The PDK used here is IHP SG13G2 with a modified .lib file: the timing, capacitance and power values were changed, while the .lef, .gds and wire RC files are unchanged. All results below are for the modified .lib, and differ from what the original PDK gives.

### config.mk
export PLATFORM = ihp-sg13g2
export DESIGN_NAME = scmi_doorbell_irq_ctrl
export DESIGN_NICKNAME = d
export VERILOG_FILES = /design/src/rtl/scmi_doorbell_irq_ctrl.sv
export SDC_FILE = /design/constraint.sdc
export NUM_CORES = 1
export LEC_CHECK = 0
export BUFFER_PORTS_ARGS = -buffer_cell sg13g2_buf_4
export CAP_MARGIN = 10
export CORE_ASPECT_RATIO = 1.75
export CORE_MARGIN = 25
export CORE_UTILIZATION = 30
export DETAILED_ROUTE_END_ITERATION = 6
export LIB_FILES = /design/modified/sg13g2_stdcell_typ_1p20V_25C.lib
export SETUP_SLACK_MARGIN = 0.05
export SYNTH_ARGS = -nofsm -noshare
export SYNTH_HDL_FRONTEND = slang
export SYNTH_SLANG_ARGS = --single-unit
### constraint.sdc
create_clock -name clk_i -period 1.4 [get_ports clk_i]
set_input_delay 0.21 -clock clk_i [delete_from_list [all_inputs] [get_ports clk_i]]
set_output_delay 0.21 -clock clk_i [all_outputs]
set_load 0.05 [all_outputs]
### src/rtl/scmi_doorbell_irq_ctrl.sv
// Doorbell interrupt controller: edge-detects mailbox doorbell levels into pending flags and
// saturating counters, raises a masked irq, and serves round-robin claims over valid/ready.
module scmi_doorbell_irq_ctrl #(
  parameter int unsigned NUM_CH = 4,
  parameter int unsigned CNT_W  = 4,
  localparam int unsigned ID_W  = $clog2(NUM_CH)
) (
  input  logic              clk_i,
  input  logic              rst_i,
  input  logic [NUM_CH-1:0] doorbell_i,
  input  logic [NUM_CH-1:0] mask_i,
  output logic              irq_o,
  input  logic              claim_valid_i,
  output logic              claim_ready_o,
  output logic              resp_valid_o,
  input  logic              resp_ready_i,
  output logic [ID_W-1:0]   resp_id_o,
  output logic [CNT_W-1:0]  resp_cnt_o,
  output logic              resp_ovf_o
);

  typedef enum logic [0:0] {StIdle, StResp} state_e;

  localparam logic [CNT_W-1:0] CntMax = {CNT_W{1'b1}};

  state_e                         state_q, state_d;
  logic [NUM_CH-1:0]              prev_q;
  logic [NUM_CH-1:0]              pending_q, pending_d;
  logic [NUM_CH-1:0]              ovf_q, ovf_d;
  logic [NUM_CH-1:0][CNT_W-1:0]   cnt_q, cnt_d;
  logic [ID_W-1:0]                rr_q, rr_d;
  logic                           irq_q;
  logic [ID_W-1:0]                resp_id_q, resp_id_d;
  logic [CNT_W-1:0]               resp_cnt_q, resp_cnt_d;
  logic                           resp_ovf_q, resp_ovf_d;

  logic [NUM_CH-1:0] db_edge;
  logic [NUM_CH-1:0] eligible;
  logic [ID_W-1:0]   sel;
  logic              found;
  logic              claim_fire;
  int unsigned       idx;

  assign db_edge  = doorbell_i & ~prev_q;
  assign eligible = pending_q & mask_i;

  // Round-robin scan starting at rr_q, wrapping modulo NUM_CH.
  always_comb begin
    sel   = '0;
    found = 1'b0;
    idx   = 0;
    for (int unsigned i = 0; i < NUM_CH; i++) begin
      idx = int'(rr_q) + i;
      if (idx >= NUM_CH) idx = idx - NUM_CH;
      if (!found && eligible[idx]) begin
        found = 1'b1;
        sel   = ID_W'(idx);
      end
    end
  end

  always_comb begin
    state_d       = state_q;
    claim_ready_o = 1'b0;
    resp_valid_o  = 1'b0;
    unique case (state_q)
      StIdle: begin
        claim_ready_o = |eligible;
        if (claim_valid_i && claim_ready_o) state_d = StResp;
      end
      StResp: begin
        resp_valid_o = 1'b1;
        if (resp_ready_i) state_d = StIdle;
      end
      default: state_d = StIdle;
    endcase
  end

  assign claim_fire = claim_valid_i & claim_ready_o;

  always_comb begin
    pending_d  = pending_q;
    cnt_d      = cnt_q;
    ovf_d      = ovf_q;
    rr_d       = rr_q;
    resp_id_d  = resp_id_q;
    resp_cnt_d = resp_cnt_q;
    resp_ovf_d = resp_ovf_q;
    if (claim_fire) begin
      resp_id_d  = sel;
      resp_cnt_d = cnt_q[sel];
      resp_ovf_d = ovf_q[sel];
      rr_d       = (int'(sel) == NUM_CH - 1) ? '0 : sel + ID_W'(1);
    end
    for (int unsigned i = 0; i < NUM_CH; i++) begin
      if (claim_fire && (int'(sel) == i)) begin
        // A same-cycle edge survives the claim as a fresh single event.
        pending_d[i] = db_edge[i];
        cnt_d[i]     = db_edge[i] ? CNT_W'(1) : '0;
        ovf_d[i]     = 1'b0;
      end else if (db_edge[i]) begin
        pending_d[i] = 1'b1;
        if (cnt_q[i] == CntMax) ovf_d[i] = 1'b1;
        else                    cnt_d[i] = cnt_q[i] + CNT_W'(1);
      end
    end
  end

  always_ff @(posedge clk_i) begin
    if (rst_i) begin
      state_q    <= StIdle;
      prev_q     <= '0;
      pending_q  <= '0;
      cnt_q      <= '0;
      ovf_q      <= '0;
      rr_q       <= '0;
      irq_q      <= 1'b0;
      resp_id_q  <= '0;
      resp_cnt_q <= '0;
      resp_ovf_q <= 1'b0;
    end else begin
      state_q    <= state_d;
      prev_q     <= doorbell_i;
      pending_q  <= pending_d;
      cnt_q      <= cnt_d;
      ovf_q      <= ovf_d;
      rr_q       <= rr_d;
      irq_q      <= |eligible;
      resp_id_q  <= resp_id_d;
      resp_cnt_q <= resp_cnt_d;
      resp_ovf_q <= resp_ovf_d;
    end
  end

  assign irq_o      = irq_q;
  assign resp_id_o  = resp_id_q;
  assign resp_cnt_o = resp_cnt_q;
  assign resp_ovf_o = resp_ovf_q;

endmodule

### ihp-sg13g2_excerpts/config.mk
# Excerpt of ihp-sg13g2/config.mk
# The design's config.mk overrides what is set with ?=.
export DONT_USE_CELLS += \
sg13g2_lgcp_1 \
sg13g2_sighold \
sg13g2_slgcp_1 \
sg13g2_dfrbp_2
export MIN_ROUTING_LAYER    ?= Metal2
export MAX_ROUTING_LAYER    ?= Metal5
### ihp-sg13g2_excerpts/tech.lef
# Excerpt of ihp-sg13g2/lef/sg13g2_tech.lef
LAYER Metal1
  TYPE ROUTING ;
  DIRECTION HORIZONTAL ;
  PITCH 0.42 ;
  WIDTH 0.16 ;
END Metal1
LAYER Metal2
  TYPE ROUTING ;
  DIRECTION VERTICAL ;
  PITCH 0.48 ;
  WIDTH 0.20 ;
END Metal2
LAYER Metal3
  TYPE ROUTING ;
  DIRECTION HORIZONTAL ;
  PITCH 0.42 ;
  WIDTH 0.20 ;
END Metal3
LAYER Metal4
  TYPE ROUTING ;
  DIRECTION VERTICAL ;
  PITCH 0.48 ;
  WIDTH 0.20 ;
END Metal4
LAYER Metal5
  TYPE ROUTING ;
  DIRECTION HORIZONTAL ;
  PITCH 0.42 ;
  WIDTH 0.20 ;
END Metal5
# Excerpt of ihp-sg13g2/lef/sg13g2_stdcell.lef
SITE CoreSite
  CLASS CORE ;
  SIZE 0.48 BY 3.78 ;
END CoreSite
### ihp-sg13g2_excerpts/setRC.tcl
# Excerpt of ihp-sg13g2/setRC.tcl
# kohm/um and pF/um, for estimates until the routed wires are extracted.
set_layer_rc -layer Metal2 -resistance 2.53519E-03 -capacitance 1.69121E-04
set_layer_rc -layer Metal3 -resistance 1.54329E-03 -capacitance 1.82832E-04
set_layer_rc -layer Metal4 -resistance 6.31424E-04 -capacitance 1.66454E-04
set_layer_rc -layer Metal5 -resistance 6.84051E-04 -capacitance 8.57431E-05
set_wire_rc -signal -resistance 2.07259E-03 -capacitance 1.73072E-04
set_wire_rc -clock -resistance 2.48603E-03 -capacitance 1.44812E-04
### ihp-sg13g2_excerpts/modified/cells.lib
/* modified .lib (not the original values) */
/* An excerpt, not the whole library; the values are the modified ones that the flow read. It holds,
   for a selection of cell families, the type with the most instances after synthesis of run 1. Some
   cells of the worst setup path after synthesis of run 1 are included. Delay tables are given for
   some arcs of that path, cut to the rows and columns near its slews and loads. The other tables
   are samples, cut to their first index points. Everything else is left out. */
/* /design/modified/sg13g2_stdcell_typ_1p20V_25C.lib (modified) */
library (sg13g2_stdcell_typ_1p20V_25C) {
  delay_model : table_lookup;
  capacitive_load_unit (1,pf);
  leakage_power_unit : "1pW";
  time_unit : "1ns";
  voltage_unit : "1V";
  nom_voltage : 1.2;
  power_lut_template (POWER_7x7ds1) {
    variable_1 : input_transition_time;
    variable_2 : total_output_net_capacitance;
  }
  lu_table_template (TIMING_DELAY_7x7ds1) {
    variable_1 : input_net_transition;
    variable_2 : total_output_net_capacitance;
  }
  power_lut_template (passive_POWER_7x1ds1) {
    variable_1 : input_transition_time;
  }
  cell (sg13g2_a21oi_1) {
    area : 9.072;
    cell_leakage_power : 230.099;
    pin (Y) {
      direction : "output";
      function : "!((A1*A2)+B1)";
      timing () {
        related_pin : "A2";
        timing_sense : negative_unate;
        timing_type : combinational;
        cell_rise (TIMING_DELAY_7x7ds1) {
          index_1 ("0.0186, 0.0966");
          index_2 ("0.039, 0.0648");
          values ( \
            "0.268494, 0.413424", \
            "0.300821, 0.445701" \
          );
        }
      }
      internal_power () {
        related_pin : "B1";
        rise_power (POWER_7x7ds1) {
          index_1 ("0.0186, 0.0966");
          index_2 ("0.001, 0.0234, 0.039");
          values ( \
            "0.00310874, 0.003729, 0.00367178", \
            "0.00302634, 0.00338401, 0.00345059" \
          );
        }
      }
    }
    pin (A1) {
      direction : "input";
      capacitance : 0.00349615;
    }
    pin (A2) {
      direction : "input";
      capacitance : 0.00353741;
    }
    pin (B1) {
      direction : "input";
      capacitance : 0.00333882;
    }
  }
  cell (sg13g2_and2_1) {
    area : 9.072;
    cell_leakage_power : 134.858;
    pin (X) {
      direction : "output";
      function : "(A*B)";
    }
    pin (A) {
      direction : "input";
      capacitance : 0.00363586;
    }
    pin (B) {
      direction : "input";
      capacitance : 0.00362665;
    }
  }
  cell (sg13g2_and3_1) {
    area : 12.7008;
    pin (X) {
      direction : "output";
      function : "(A*B*C)";
      timing () {
        related_pin : "B";
        timing_sense : positive_unate;
        timing_type : combinational;
        cell_fall (TIMING_DELAY_7x7ds1) {
          index_1 ("0.0966, 0.174, 0.3294");
          index_2 ("0.001, 0.0234");
          values ( \
            "0.0655987, 0.10316", \
            "0.0811283, 0.119782", \
            "0.103362, 0.144442" \
          );
        }
      }
    }
    pin (A) {
      direction : "input";
      capacitance : 0.00362608;
    }
    pin (B) {
      direction : "input";
      capacitance : 0.00359561;
    }
    pin (C) {
      direction : "input";
      capacitance : 0.00360715;
    }
  }
  cell (sg13g2_buf_1) {
    area : 7.2576;
    cell_leakage_power : 214.015;
    pin (X) {
      direction : "output";
      function : "A";
      timing () {
        related_pin : "A";
        timing_sense : positive_unate;
        timing_type : combinational;
        cell_rise (TIMING_DELAY_7x7ds1) {
          index_1 ("0.0186, 0.0966, 0.174");
          index_2 ("0.039, 0.0648");
          values ( \
            "0.135057, 0.196196", \
            "0.163944, 0.224986", \
            "0.182192, 0.243337" \
          );
        }
      }
    }
    pin (A) {
      direction : "input";
      capacitance : 0.00233129;
    }
  }
  cell (sg13g2_dfrbpq_1) {
    area : 48.9888;
    cell_leakage_power : 770.879;
    pin (Q) {
      direction : "output";
      function : "IQ";
      timing () {
        related_pin : "CLK";
        timing_sense : non_unate;
        timing_type : rising_edge;
        cell_rise (TIMING_DELAY_7x7ds1) {
          index_1 ("0.0186, 0.0966, 0.174");
          index_2 ("0.001, 0.0234, 0.039");
          values ( \
            "0.115671, 0.163951, 0.196005", \
            "0.143473, 0.192179, 0.224319", \
            "0.162468, 0.211085, 0.243217" \
          );
        }
      }
    }
    pin (CLK) {
      direction : "input";
      capacitance : 0.00387755;
      internal_power () {
        rise_power (passive_POWER_7x1ds1) {
          index_1 ("0.0186, 0.0966, 0.174");
          values ( \
            "0.0138085, 0.0133256, 0.0133586" \
          );
        }
      }
    }
    pin (D) {
      direction : "input";
      capacitance : 0.00198747;
    }
    pin (RESET_B) {
      direction : "input";
      capacitance : 0.00712132;
    }
    ff (IQ,IQN) {
      clear : "RESET_B'";
      clocked_on : "CLK";
      next_state : "D";
    }
  }
  cell (sg13g2_inv_1) {
    area : 5.4432;
    cell_leakage_power : 128.527;
    pin (Y) {
      direction : "output";
      function : "!(A)";
      timing () {
        related_pin : "A";
        timing_sense : negative_unate;
        timing_type : combinational;
        cell_rise (TIMING_DELAY_7x7ds1) {
          index_1 ("0.0186, 0.0966");
          index_2 ("0.001, 0.0234, 0.039");
          values ( \
            "0.0162461, 0.0670686, 0.101228", \
            "0.0314684, 0.100629, 0.13615" \
          );
        }
      }
    }
    pin (A) {
      direction : "input";
      capacitance : 0.00412913;
    }
  }
  cell (sg13g2_mux4_1) {
    area : 38.1024;
    cell_leakage_power : 576.569;
    pin (X) {
      direction : "output";
      function : "(A0*(!S0*!S1))+(A1*(S0*!S1))+(A2*(!S0*S1))+(A3*(S0*S1))";
      timing () {
        related_pin : "A0";
        timing_sense : positive_unate;
        timing_type : combinational;
        cell_rise (TIMING_DELAY_7x7ds1) {
          index_1 ("0.0186, 0.0966");
          index_2 ("0.001, 0.0234");
          values ( \
            "0.144368, 0.228034", \
            "0.178968, 0.262776" \
          );
        }
      }
      internal_power () {
        related_pin : "S1";
        rise_power (POWER_7x7ds1) {
          index_1 ("0.0186, 0.0966");
          index_2 ("0.001, 0.0234, 0.039");
          values ( \
            "0.00654409, 0.00680739, 0.00684761", \
            "0.00680229, 0.0071212, 0.00714214" \
          );
        }
      }
    }
    pin (A0) {
      direction : "input";
      capacitance : 0.00283805;
    }
    pin (A1) {
      direction : "input";
      capacitance : 0.00281493;
    }
    pin (A2) {
      direction : "input";
      capacitance : 0.00283667;
    }
    pin (A3) {
      direction : "input";
      capacitance : 0.00289967;
    }
    pin (S0) {
      direction : "input";
      capacitance : 0.00841376;
    }
    pin (S1) {
      direction : "input";
      capacitance : 0.00511841;
    }
  }
  cell (sg13g2_nand2_1) {
    area : 7.2576;
    cell_leakage_power : 103.994;
    pin (Y) {
      direction : "output";
      function : "!(A*B)";
    }
    pin (A) {
      direction : "input";
      capacitance : 0.0041846;
    }
    pin (B) {
      direction : "input";
      capacitance : 0.00431827;
    }
  }
  cell (sg13g2_nand3_1) {
    area : 9.072;
    pin (Y) {
      direction : "output";
      function : "!(A*B*C)";
      timing () {
        related_pin : "C";
        timing_sense : negative_unate;
        timing_type : combinational;
        cell_fall (TIMING_DELAY_7x7ds1) {
          index_1 ("0.0966, 0.174");
          index_2 ("0.001, 0.0234, 0.039");
          values ( \
            "0.0762615, 0.205862, 0.291816", \
            "0.0918979, 0.230168, 0.317255" \
          );
        }
      }
    }
    pin (A) {
      direction : "input";
      capacitance : 0.00417567;
    }
    pin (B) {
      direction : "input";
      capacitance : 0.00436376;
    }
    pin (C) {
      direction : "input";
      capacitance : 0.0043198;
    }
  }
  cell (sg13g2_nor2_1) {
    area : 7.2576;
    cell_leakage_power : 93.7036;
    pin (Y) {
      direction : "output";
      function : "!(A+B)";
    }
    pin (A) {
      direction : "input";
      capacitance : 0.00440899;
    }
    pin (B) {
      direction : "input";
      capacitance : 0.00423264;
    }
  }
  cell (sg13g2_nor3_1) {
    area : 9.072;
    pin (Y) {
      direction : "output";
      function : "!(A+B+C)";
      timing () {
        related_pin : "B";
        timing_sense : negative_unate;
        timing_type : combinational;
        cell_rise (TIMING_DELAY_7x7ds1) {
          index_1 ("0.0186, 0.0966");
          index_2 ("0.001, 0.0234");
          values ( \
            "0.089161, 0.337706", \
            "0.120604, 0.373617" \
          );
        }
      }
    }
    pin (A) {
      direction : "input";
      capacitance : 0.00436592;
    }
    pin (B) {
      direction : "input";
      capacitance : 0.00438228;
    }
    pin (C) {
      direction : "input";
      capacitance : 0.0042032;
    }
  }
  cell (sg13g2_o21ai_1) {
    area : 9.072;
    cell_leakage_power : 231.751;
    pin (Y) {
      direction : "output";
      function : "!((A1+A2)*B1)";
      timing () {
        related_pin : "A1";
        timing_sense : negative_unate;
        timing_type : combinational;
        cell_rise (TIMING_DELAY_7x7ds1) {
          index_1 ("0.0186, 0.0966");
          index_2 ("0.001, 0.0234");
          values ( \
            "0.0561469, 0.187847", \
            "0.0800926, 0.215067" \
          );
        }
      }
    }
    pin (A1) {
      direction : "input";
      capacitance : 0.00465274;
    }
    pin (A2) {
      direction : "input";
      capacitance : 0.00461003;
    }
    pin (B1) {
      direction : "input";
      capacitance : 0.00442929;
    }
  }
  cell (sg13g2_or3_2) {
    area : 14.5152;
    cell_leakage_power : 279.431;
    pin (X) {
      direction : "output";
      function : "(A+B+C)";
      timing () {
        related_pin : "A";
        timing_sense : positive_unate;
        timing_type : combinational;
        cell_rise (TIMING_DELAY_7x7ds1) {
          index_1 ("0.0186, 0.0966");
          index_2 ("0.001, 0.0468, 0.078");
          values ( \
            "0.0551068, 0.109613, 0.142119", \
            "0.0875013, 0.142531, 0.174943" \
          );
        }
      }
    }
    pin (A) {
      direction : "input";
      capacitance : 0.00351654;
    }
    pin (B) {
      direction : "input";
      capacitance : 0.00342929;
    }
    pin (C) {
      direction : "input";
      capacitance : 0.00325953;
    }
  }
  cell (sg13g2_tiehi) {
    area : 7.2576;
    cell_leakage_power : 61.5501;
    pin (L_HI) {
      direction : "output";
      function : "1";
    }
  }
  cell (sg13g2_xnor2_1) {
    area : 14.5152;
    cell_leakage_power : 237.616;
    pin (Y) {
      direction : "output";
      function : "!(A^B)";
      timing () {
        related_pin : "A";
        timing_sense : non_unate;
        timing_type : combinational;
        cell_rise (TIMING_DELAY_7x7ds1) {
          index_1 ("0.0186, 0.0966");
          index_2 ("0.001, 0.0234");
          values ( \
            "0.0549401, 0.188279", \
            "0.0827572, 0.220769" \
          );
        }
      }
    }
    pin (A) {
      direction : "input";
      capacitance : 0.00562179;
    }
    pin (B) {
      direction : "input";
      capacitance : 0.00508831;
    }
  }
}
# results with the modified .lib
=== Cells and area after synthesis of run 1, for the excerpt's cell types ===
{| class="wikitable"
|+ Instances and area
! cell type !! count !! area of all instances (µm²)
|-
| dfrbpq_1 || 39 || 1,910.6
|-
| a21oi_1 || 28 || 254.0
|-
| nand2_1 || 24 || 174.2
|-
| nor2_1 || 19 || 137.9
|-
| nand3_1 || 14 || 127.0
|-
| and2_1 || 6 || 54.4
|-
| inv_1 || 6 || 32.7
|-
| mux4_1 || 5 || 190.5
|-
| nor3_1 || 5 || 45.4
|-
| buf_1 || 5 || 36.3
|-
| xnor2_1 || 4 || 58.1
|-
| and3_1 || 3 || 38.1
|-
| or3_2 || 1 || 14.5
|-
| o21ai_1 || 1 || 9.1
|-
| tiehi || 1 || 7.3
|-
| other types (11) || 32 || 371.8
|-
| total || 193 || 3,461.7
|}

=== Worst setup path after synthesis of run 1, arc by arc ===
OpenSTA, ideal clock, no wires.

* Path type: input-to-reg
* Input arrival: 0.2100 ns

{| class="wikitable"
|+ Arcs
! cell type !! pins !! transitions !! input slew (ns) !! output load (pF) !! arc delay (ns)
|-
| a22oi_1 || A2->Y || rise->fall || 0.0000 || 0.0070 || 0.0640
|-
| a21oi_1 || A2->Y || fall->rise || 0.0706 || 0.0582 || 0.3978
|-
| and2_1 || B->X || rise->rise || 0.4850 || 0.0114 || 0.1342
|-
| buf_1 || A->X || rise->rise || 0.0437 || 0.0435 || 0.1551
|-
| nand3_1 || C->Y || rise->fall || 0.1572 || 0.0146 || 0.1716
|-
| and3_1 || B->X || fall->fall || 0.1655 || 0.0044 || 0.0853
|-
| nor3_1 || B->Y || fall->rise || 0.0192 || 0.0020 || 0.1002
|}

* Data arrival time: 1.3183 ns
* Required time: 1.2978 ns
* Path slack: -0.0204 ns

# results with the modified .lib
==> results.py, run 1 <==
metrics = {
    "power": {
        "netSwitchingFraction_pct": 17.3,
        "p_int_uw": 2500,
        "comb_power_share_pct": 8.9,
        "p_sw_uw": 524,
        "power_per_cell_area_nw_per_um2": 700,
        "power_leakage_uw": 0.504,
        "power_uw": 3020,
        "irDropWorstVdd_uv": 4490,
        "seq_power_share_pct": 65.9,
        "p_clk_share_pct": 25.2,
    },
    "sta": {
        "hold_viol": 0,
        "setup_viol": 0,
        "fin_tns_setup_ps": 0,
        "period_minus_slack_ps": 1220,
        "rsz0062_at_grt": "no",
        "maxSlewHeadroom_pct": 88.6,
        "finClkSkew_ps": 4.03,
        "drv_fanout": 0,
        "tightest_slew_ps": 287,
        "maxSlewViolCount": 0,
        "max_clock_freq_ghz": 0.823,
        "finalCritPeriodShare_pct": 86.8,
    },
    "logic_synthesis": {
        "yosys_warnings": 1,
        "synth_cell_types": 26,
        "seq_area_frac_synth_pct": 55.2,
        "netlist_instances": 193,
        "avgSynthCellArea_um2": 17.9,
        "netlist_area_um2": 3460,
        "ys_seq_elements": 39,
    },
    "worst_setup_path": {
        "path_class": "reg -> reg",
        "crit_fanout": 5,
        "r2r_slack_ps": 180,
        "worstSetupStartpoint": "pending_q[2]$_SDFFE_PP0P_",
        "crit_required_ps": 1450,
        "r2r_start": "pending_q[2]$_SDFFE_PP0P_",
        "cp-endpoint": "resp_cnt_o[2]$_SDFFE_PP0P_",
        "arrival_ps": 1270,
        "reg2reg_depth": 7,
        "cp-start-kind": "flip-flop",
        "end_kind": "flip-flop",
        "r2r-end": "resp_cnt_o[2]$_SDFFE_PP0P_",
    },
    "clock_network": {
        "cts_inserted_buffers": 9,
        "path_clk_slew_ps": 20,
        "cts_tree": "done",
        "clockRootBuffer": "buf_8",
        "hold_buffers": 0,
        "cts_resized": 0,
        "cts_setup_buffers": 0,
        "cts.sinks": 39,
        "clk_latency_ps": 150,
        "htreeDepth": 3,
        "cts_buffer_depth": 2,
    },
    "placement": {
        "place.port_buffers": 21,
        "gp_congestion": 0.495,
        "dp.cells": 259,
        "hpwlAfterDp_um": 5100,
    },
    "grt": {
        "grt_usage_pct": 3.66,
        "antenna_found_initial": 0,
        "grt_max_degree": 9,
        "grt_pass1_vias": 1520,
        "grt_pass1_wl_um": 9970,
        "grt_overflow_total": 0,
    },
    "die": {
        "die_height_um": 192,
        "start_util_pct": 30.7,
        "core_um2": 11300,
        "floorplan.die_area_um2": 25200,
        "ios": 22,
        "die_w_um": 131,
        "well_tap_count": 0,
        "num_rows": 37,
    },
    "min_path": {
        "hold_class": "in -> reg",
    },
    "layout": {
        "utilization_pct": 38.3,
        "diodes": 0,
        "final_nets": 282,
        "regArea_um2": 1910,
        "multi_input_area_um2": 1480,
        "areaGrowthSynthToFinish_pct": 24.8,
        "drive_gt1_share_pct": 14.1,
        "nFillCells": 734,
        "layoutNonFillerInstCount": 269,
    },
    "routing": {
        "final_antenna_net_count": 0,
        "drc_errors": 0,
        "wl_per_cell_um": 23.0,
        "first_iter_violations": 96,
        "drt_wl_total_um": 6190,
        "viasPerCell": 5.49,
        "first_pass_iters": 4,
        "vias": 1478,
    },
    "flow_run": {
        "drv_cap": 0,
    },
    "run_status": {
        "status": "completed",
    },
}
[Yosys cell counts (all sizes together)]
| library cell | number | share of area (%) |
|---|---|---|
| nand4 | 1 | 0.31 |
| dfrbpq | 39 | 55 |
| xnor2 | 4 | 1.7 |
| and3 | 3 | 1.1 |
| tiehi | 1 | 0.21 |
| inv | 6 | 0.94 |
| o21ai | 1 | 0.26 |
| nor3 | 6 | 1.8 |
| xor2 | 3 | 1.3 |
| nor2b | 11 | 2.9 |
| nand2 | 24 | 5.0 |
| mux4 | 5 | 5.5 |
| or3 | 1 | 0.42 |
| and4 | 4 | 1.7 |
| nor2 | 19 | 4.0 |
| buf | 5 | 1.0 |
| nand3b | 2 | 0.73 |
| and2 | 7 | 1.9 |
| nand3 | 14 | 3.7 |
| a21o | 2 | 0.73 |
| a22oi | 4 | 1.3 |
| nand2b | 1 | 0.26 |
| a21oi | 30 | 8.2 |
[worst max-delay path, cell delays in order, from the launching register on]
cell	delay [ps]
dfrbpq_1	190
nand2_1	70
nor3_1	250
nor3_2	150
buf_2	110
mux4_1	210
nand2_1	70
a21oi_1	70
[metrics by stage]
stage / setup slack, ps / area [µm²] / hold slack, ps
finish: 184 / 4320 / 202
global placement: 143 / 4100 / 235
CTS: 176 / 4320 / 197
global route: 54.3 / 4320 / 190
detailed placement: 119 / 4100 / 240
floorplan: 147 / 3740 / 213
[worst min-delay path by stage]
| stage | start | to | slack [ps] | cells after the start |
|---|---|---|---|---|
| finish | rst_i | irq_o$_SDFF_PP0_ | 200 | 2 |
| global route | rst_i | resp_id_o[0]$_SDFFE_PP0P_ | 190 | 2 |
| CTS | rst_i | irq_o$_SDFF_PP0_ | 200 | 2 |
| detailed placement | cnt_q[3]$_SDFFE_PP0P_ | cnt_q[3]$_SDFFE_PP0P_ | 240 | 2 |
| global placement | resp_id_o[0]$_SDFFE_PP0P_ | resp_id_o[0]$_SDFFE_PP0P_ | 240 | 2 |
| floorplan | ovf_q[2]$_SDFFE_PP0P_ | ovf_q[2]$_SDFFE_PP0P_ | 210 | 2 |
[per-layer routing]
metal | track usage, % | routed length (µm) | up-vias
Metal5 | 0 | 0 | -
Metal2 | 10.9 | 3850 | 638
Metal4 | 0.369 | 200 | 0
Metal3 | 4.31 | 2150 | 13
Metal1 | - | - | 827
[power by group through the flow]
stage	Combinational [µW]	Clock, µW	Sequential (µW)
after global routing	294	822	2000
after global placement	266	0	2010
after CTS	270	781	1990
after floorplan	185	0	2010
final	270	760	1990
after detailed placement	268	0	2010
[logic make-up (layout without fill, tap and decap cells)]
kind of cell	Yosys count	after routing	share of synthesized area, %
muxes	5	5	5.50
AOI/OAI and AO/OA	37	37	10.4
and+or+nand+nor	93	93	23.7
xor gates and xnor gates	7	7	2.94
buffers and inverters	11	49	1.99
other	1	39	0.210
DFF	39	39	55.2
[cells in the final DEF (no fill, tap or decap)]
cell type | synthesis | layout
o21ai_1 | 1 | 1
nand3_1 | 14 | 14
a22oi_1 | 4 | 4
and2_2 | 1 | 1
and3_1 | 3 | 3
and2_1 | 6 | 6
xnor2_1 | 4 | 4
tiehi | 1 | 39
mux4_1 | 5 | 5
nor3_2 | 1 | 1
buf_2 | 0 | 2
inv_1 | 6 | 7
a21oi_2 | 2 | 3
buf_4 | 0 | 21
nand2_1 | 24 | 24
dfrbpq_1 | 39 | 39
nor2_1 | 19 | 19
nand4_1 | 1 | 1
nand3b_1 | 2 | 2
or3_2 | 1 | 1
nor3_1 | 5 | 5
a21oi_1 | 28 | 27
nand2b_1 | 1 | 1
buf_1 | 5 | 10
buf_8 | 0 | 9
a21o_1 | 2 | 2
and4_1 | 4 | 4
xor2_1 | 3 | 3
nor2b_1 | 11 | 11
[sequential cells by signal (all words and copies together), names as in the netlist]
signal	flops
state_q	1
pending_q	4
cnt_q	16
ovf_q	4
resp_id_o	2
resp_cnt_o	4
prev_q	4
resp_ovf_o	1
irq_o	1
rr_q	2
[layout make-up]
cell class / instances / area share, %
Clock inverter: 1 / 0.126
Clock buffer: 9 / 4.91
Tie cell: 39 / 6.55
Inverter: 6 / 0.756
Timing Repair Buffer: 33 / 9.16
Multi-Input combinational cell: 142 / 34.3
Sequential cell: 39 / 44.2
No activity file was read; power rests on OpenSTA's default activity.
==> run 2: changes to the inputs <==
Settings changed: CORE_ASPECT_RATIO 1.75 to not set.
# results with the modified .lib
==> results.py, run 2 (synthesis gave the netlist of run 1 again) <==
metrics = {
    "routing": {
        "viasPerCell": 5.60,
        "drc_errors": 0,
        "vias": 1496,
        "drt_wl_total_um": 5920,
        "wl_per_cell_um": 22.2,
        "first_iter_violations": 96,
        "final_antenna_net_count": 0,
        "first_pass_iters": 4,
    },
    "layout": {
        "drive_gt1_share_pct": 14.2,
        "utilization_pct": 37.5,
        "areaGrowthSynthToFinish_pct": 22.0,
        "diodes": 0,
        "top_register": "cnt_q",
        "final_cell_mix": "39 x dfrbpq_1, 39 x tiehi, 30 x buf_4",
        "final_nets": 280,
        "largest_reg_flops": 16,
    },
    "clock_network": {
        "cts.sinks": 39,
        "cts_resized": 0,
        "clockRootBuffer": "buf_4",
        "cts_setup_buffers": 0,
        "cts_tree": "done",
        "path_clk_slew_ps": 40,
        "clk_latency_ps": 190,
        "cts_buffer_depth": 2,
        "cts_inserted_buffers": 9,
        "hold_buffers": 0,
        "htreeDepth": 3,
    },
    "sta": {
        "finalCritPeriodShare_pct": 87.8,
        "maxSlewHeadroom_pct": 88.3,
        "fin_tns_setup_ps": 0,
        "tightest_slew_ps": 295,
        "period_minus_slack_ps": 1230,
        "hold_viol": 0,
        "setup_viol": 0,
        "rsz0062_at_grt": "no",
        "max_clock_freq_ghz": 0.813,
        "finClkSkew_ps": 3.56,
        "maxSlewViolCount": 0,
        "drv_fanout": 0,
    },
    "grt": {
        "grt_overflow_total": 0,
        "grt_pass1_vias": 1603,
        "antenna_found_initial": 0,
        "grt_usage_pct": 3.57,
        "grt_pass1_wl_um": 9620,
        "grt_max_degree": 9,
    },
    "worst_setup_path": {
        "crit_required_ps": 1490,
        "path_class": "reg -> reg",
        "crit_fanout": 6,
        "end_kind": "flip-flop",
        "arrival_ps": 1320,
        "cp-start-kind": "flip-flop",
    },
    "run_status": {
        "status": "completed",
    },
    "power": {
        "irDropWorstVdd_uv": 4620,
        "power_leakage_uw": 0.509,
        "power_per_cell_area_nw_per_um2": 654,
    },
    "die": {
        "num_rows": 28,
        "die_height_um": 157,
        "well_tap_count": 0,
        "start_util_pct": 30.7,
        "core_um2": 11300,
        "die_w_um": 157,
        "ios": 22,
        "floorplan.die_area_um2": 24800,
    },
    "placement": {
        "gp_congestion": 0.536,
        "place.port_buffers": 21,
        "hpwlAfterDp_um": 4800,
    },
    "flow_run": {
        "drv_cap": 0,
    },
    "min_path": {
        "hold_class": "in -> reg",
    },
}
## run 2: path summary, 6_finish.rpt
check                                      startpoint  slack (ps)                endpoint  cells past startpoint
worst max-delay path             rr_q[1]$_SDFFE_PP0P_         170  cnt_q[12]$_SDFFE_PP0P_                      7
worst min-delay path                    doorbell_i[0]         170    prev_q[0]$_SDFF_PP0_                      2
worst max register to register   rr_q[1]$_SDFFE_PP0P_         170  cnt_q[12]$_SDFFE_PP0P_                      7
worst min register to register  ovf_q[2]$_SDFFE_PP0P_         240   ovf_q[2]$_SDFFE_PP0P_                      2
## run 2: final cells by class
type | instances | area [µm²]
Fill cell | 731 | 7050
Clock buffer | 9 | 131
Timing Repair Buffer | 31 | 381
Tie cell | 39 | 283
Inverter | 6 | 32.7
Sequential cell | 39 | 1910
Clock inverter | 1 | 5.44
Multi-Input combinational cell | 142 | 1480
## run 2: where the power goes
group,switching [µW],internal [µW],total (µW)
Clock,299,213,513
Combinational,148,116,264
Sequential,34.4,1950,1990
## run 2: worst max-delay path: stages (launching register included)
cell	delay [ps]
dfrbpq_1	180
nand3_1	70
a22oi_1	120
nor3_2	250
buf_2	150
nand3_1	160
and3_1	90
nor3_1	120
## run 2: stage by stage
step	total power (µW)	instance area [µm²]	hold slack [ps]	worst slack, ps	std cells
after floorplan	2190	3740	213	147	231
after global placement	2270	4090	228	126	257
after detailed placement	2270	4090	231	88.9	257
after CTS	2790	4220	162	161	267
after global routing	2850	4220	153	86.0	267
final	2760	4220	170	170	267
## run 2: metal layers
layer	vias to the layer above	routed length (µm)	GRT usage (%)	part of all wire (%)
Metal1	819	-	-	-
Metal2	664	2980	8.41	50
Metal3	13	2850	5.98	48
Metal4	0	93	0.151	1.6
Metal5	-	0	0	0
==> run 3: changes to the inputs <==
Settings changed: CORE_UTILIZATION 30 to 57, PLACE_DENSITY set to 0.8.
# results with the modified .lib
==> results.py, run 3 (synthesis gave the netlist of run 1 again) <==
metrics = {
    "run_status": {
        "status": "completed",
    },
    "grt": {
        "grt_pass1_wl_um": 9500,
        "grt_use_metal4_pct": 0,
        "use_metal2_pct": 13.3,
        "grt_max_degree": 9,
        "grt_overflow_total": 0,
        "grt_usage_pct": 5.21,
        "use_metal3_pct": 8.11,
        "antenna_found_initial": 0,
        "grt_pass1_vias": 1589,
        "grt.busiest_layer": "Metal2",
    },
    "worst_setup_path": {
        "crit_buf_inv": 1,
        "crit_family": "simple AND/OR/NAND/NOR gates",
        "cp_slowest_cell": "mux4_1",
        "end_kind": "flip-flop",
        "r2r_start": "rr_q[1]$_SDFFE_PP0P_",
        "r2r_slack_ps": 200,
        "reg2reg_depth": 7,
        "arrival_ps": 1290,
        "cpPeakStageDelay_ps": 270,
        "path_cells": "nand3b_1 > a21oi_2 > nor3_2 > buf_1 > mux4_1 > nand2_1 > a21oi_1",
        "cp-start-kind": "flip-flop",
        "crit_fanout": 6,
        "crit_required_ps": 1490,
        "path_class": "reg -> reg",
        "r2r-end": "resp_cnt_o[2]$_SDFFE_PP0P_",
    },
    "die": {
        "ios": 22,
        "start_util_pct": 59.3,
        "well_tap_count": 0,
        "floorplan.die_area_um2": 16400,
        "die_w_um": 128,
        "core_um2": 5840,
        "die_height_um": 128,
        "num_rows": 20,
    },
    "clock_network": {
        "cts_tree": "done",
        "clk_latency_ps": 190,
        "cts_setup_buffers": 0,
        "cts_buffer_depth": 2,
        "path_clk_slew_ps": 40,
        "cts_inserted_buffers": 9,
        "cts_resized": 0,
        "htreeDepth": 3,
        "clockRootBuffer": "buf_4",
        "hold_buffers": 0,
        "cts.sinks": 39,
    },
    "sta": {
        "hold_viol": 0,
        "rsz0062_at_grt": "no",
        "maxSlewViolCount": 0,
        "fin_tns_setup_ps": 0,
        "max_clock_freq_ghz": 0.833,
        "drv_fanout": 0,
        "maxSlewHeadroom_pct": 89.3,
        "finClkSkew_ps": 4.86,
        "finalCritPeriodShare_pct": 85.7,
        "setup_viol": 0,
        "period_minus_slack_ps": 1200,
        "tightest_slew_ps": 268,
    },
    "placement": {
        "hpwlAfterDp_um": 4510,
        "place.port_buffers": 21,
        "postPlaceCellArea_um2": 4090,
        "gp_congestion": 0.517,
    },
    "layout": {
        "nFillCells": 277,
        "drive_gt1_share_pct": 13.4,
        "areaGrowthSynthToFinish_pct": 22.1,
        "top_register": "cnt_q",
        "final_nets": 281,
        "diodes": 0,
        "multi_input_area_um2": 1480,
        "final_cell_mix": "39 x dfrbpq_1, 39 x tiehi, 30 x buf_4",
        "largest_reg_flops": 16,
        "final_area_um2": 4230,
        "regArea_um2": 1910,
    },
    "min_path": {
        "hold_path_depth": 2,
        "hold_class": "in -> reg",
        "min_to": "prev_q[2]$_SDFF_PP0_",
        "min_from": "doorbell_i[2]",
    },
    "power": {
        "netSwitchingFraction_pct": 16.9,
        "seq_power_share_pct": 72.3,
        "p_sw_uw": 465,
        "power_leakage_uw": 0.152,
        "p_clk_share_pct": 18.1,
        "comb_power_share_pct": 9.6,
        "irDropWorstVdd_uv": 7280,
        "power_per_cell_area_nw_per_um2": 649,
        "p_int_uw": 2280,
    },
    "routing": {
        "first_iter_violations": 53,
        "drt_wl_total_um": 5540,
        "wl_per_cell_um": 20.7,
        "vias": 1464,
        "viasPerCell": 5.46,
        "first_pass_iters": 4,
        "final_antenna_net_count": 0,
        "drc_errors": 0,
    },
    "flow_run": {
        "drv_cap": 0,
    },
}
[run 3: layer usage]
metal / share of wire [%] / wire [µm]
Metal5: 0 / 0
Metal4: 1.7 / 95
Metal3: 43 / 2360
Metal2: 56 / 3080
[run 3: how the worst max path moves through the flow]
stage                                       endpoint  depth (start not counted)                       from
after detailed placement  resp_cnt_o[2]$_SDFFE_PP0P_                          8                  mask_i[1]
after floorplan               cnt_q[12]$_SDFFE_PP0P_                          7                  mask_i[2]
after global routing         resp_ovf_o$_SDFFE_PP0P_                          7  pending_q[2]$_SDFFE_PP0P_
after global placement    resp_cnt_o[2]$_SDFFE_PP0P_                          8                  mask_i[1]
after CTS                 resp_cnt_o[2]$_SDFFE_PP0P_                          7       rr_q[1]$_SDFFE_PP0P_
final                     resp_cnt_o[2]$_SDFFE_PP0P_                          7       rr_q[1]$_SDFFE_PP0P_
[run 3: per-stage QoR]
| step | instances | setup slack, ps | power (µW) | utilization (%) | hold WS, ps |
|---|---|---|---|---|---|
| floorplan | 231 | 147 | 2190 | - | 213 |
| global placement | 258 | 168 | 2260 | 70.0 | 226 |
| detailed placement | 258 | 133 | 2270 | 70.0 | 225 |
| CTS | 268 | 209 | 2760 | 72.4 | 172 |
| global route | 268 | 112 | 2830 | 72.4 | 161 |
| finish | 268 | 200 | 2750 | 72.4 | 176 |
[run 3: layout make-up]
| cell class | instances | share of cell area, % |
|---|---|---|
| Clock inverter | 1 | 0.129 |
| Multi-Input combinational cell | 142 | 35.0 |
| Sequential cell | 39 | 45.2 |
| Tie cell | 39 | 6.70 |
| Inverter | 6 | 0.773 |
| Clock buffer | 9 | 3.09 |
| Timing Repair Buffer | 32 | 9.10 |
[run 3: power groups by stage]
stage / clock [µW] / sequential [µW] / combinational (µW)
2_1_floorplan: 0 / 2010 / 185
3_3_place_gp: 0 / 2000 / 259
3_5_place_dp: 0 / 2010 / 263
4_1_cts: 507 / 1990 / 264
5_1_grt: 555 / 1990 / 290
6_report: 496 / 1990 / 264
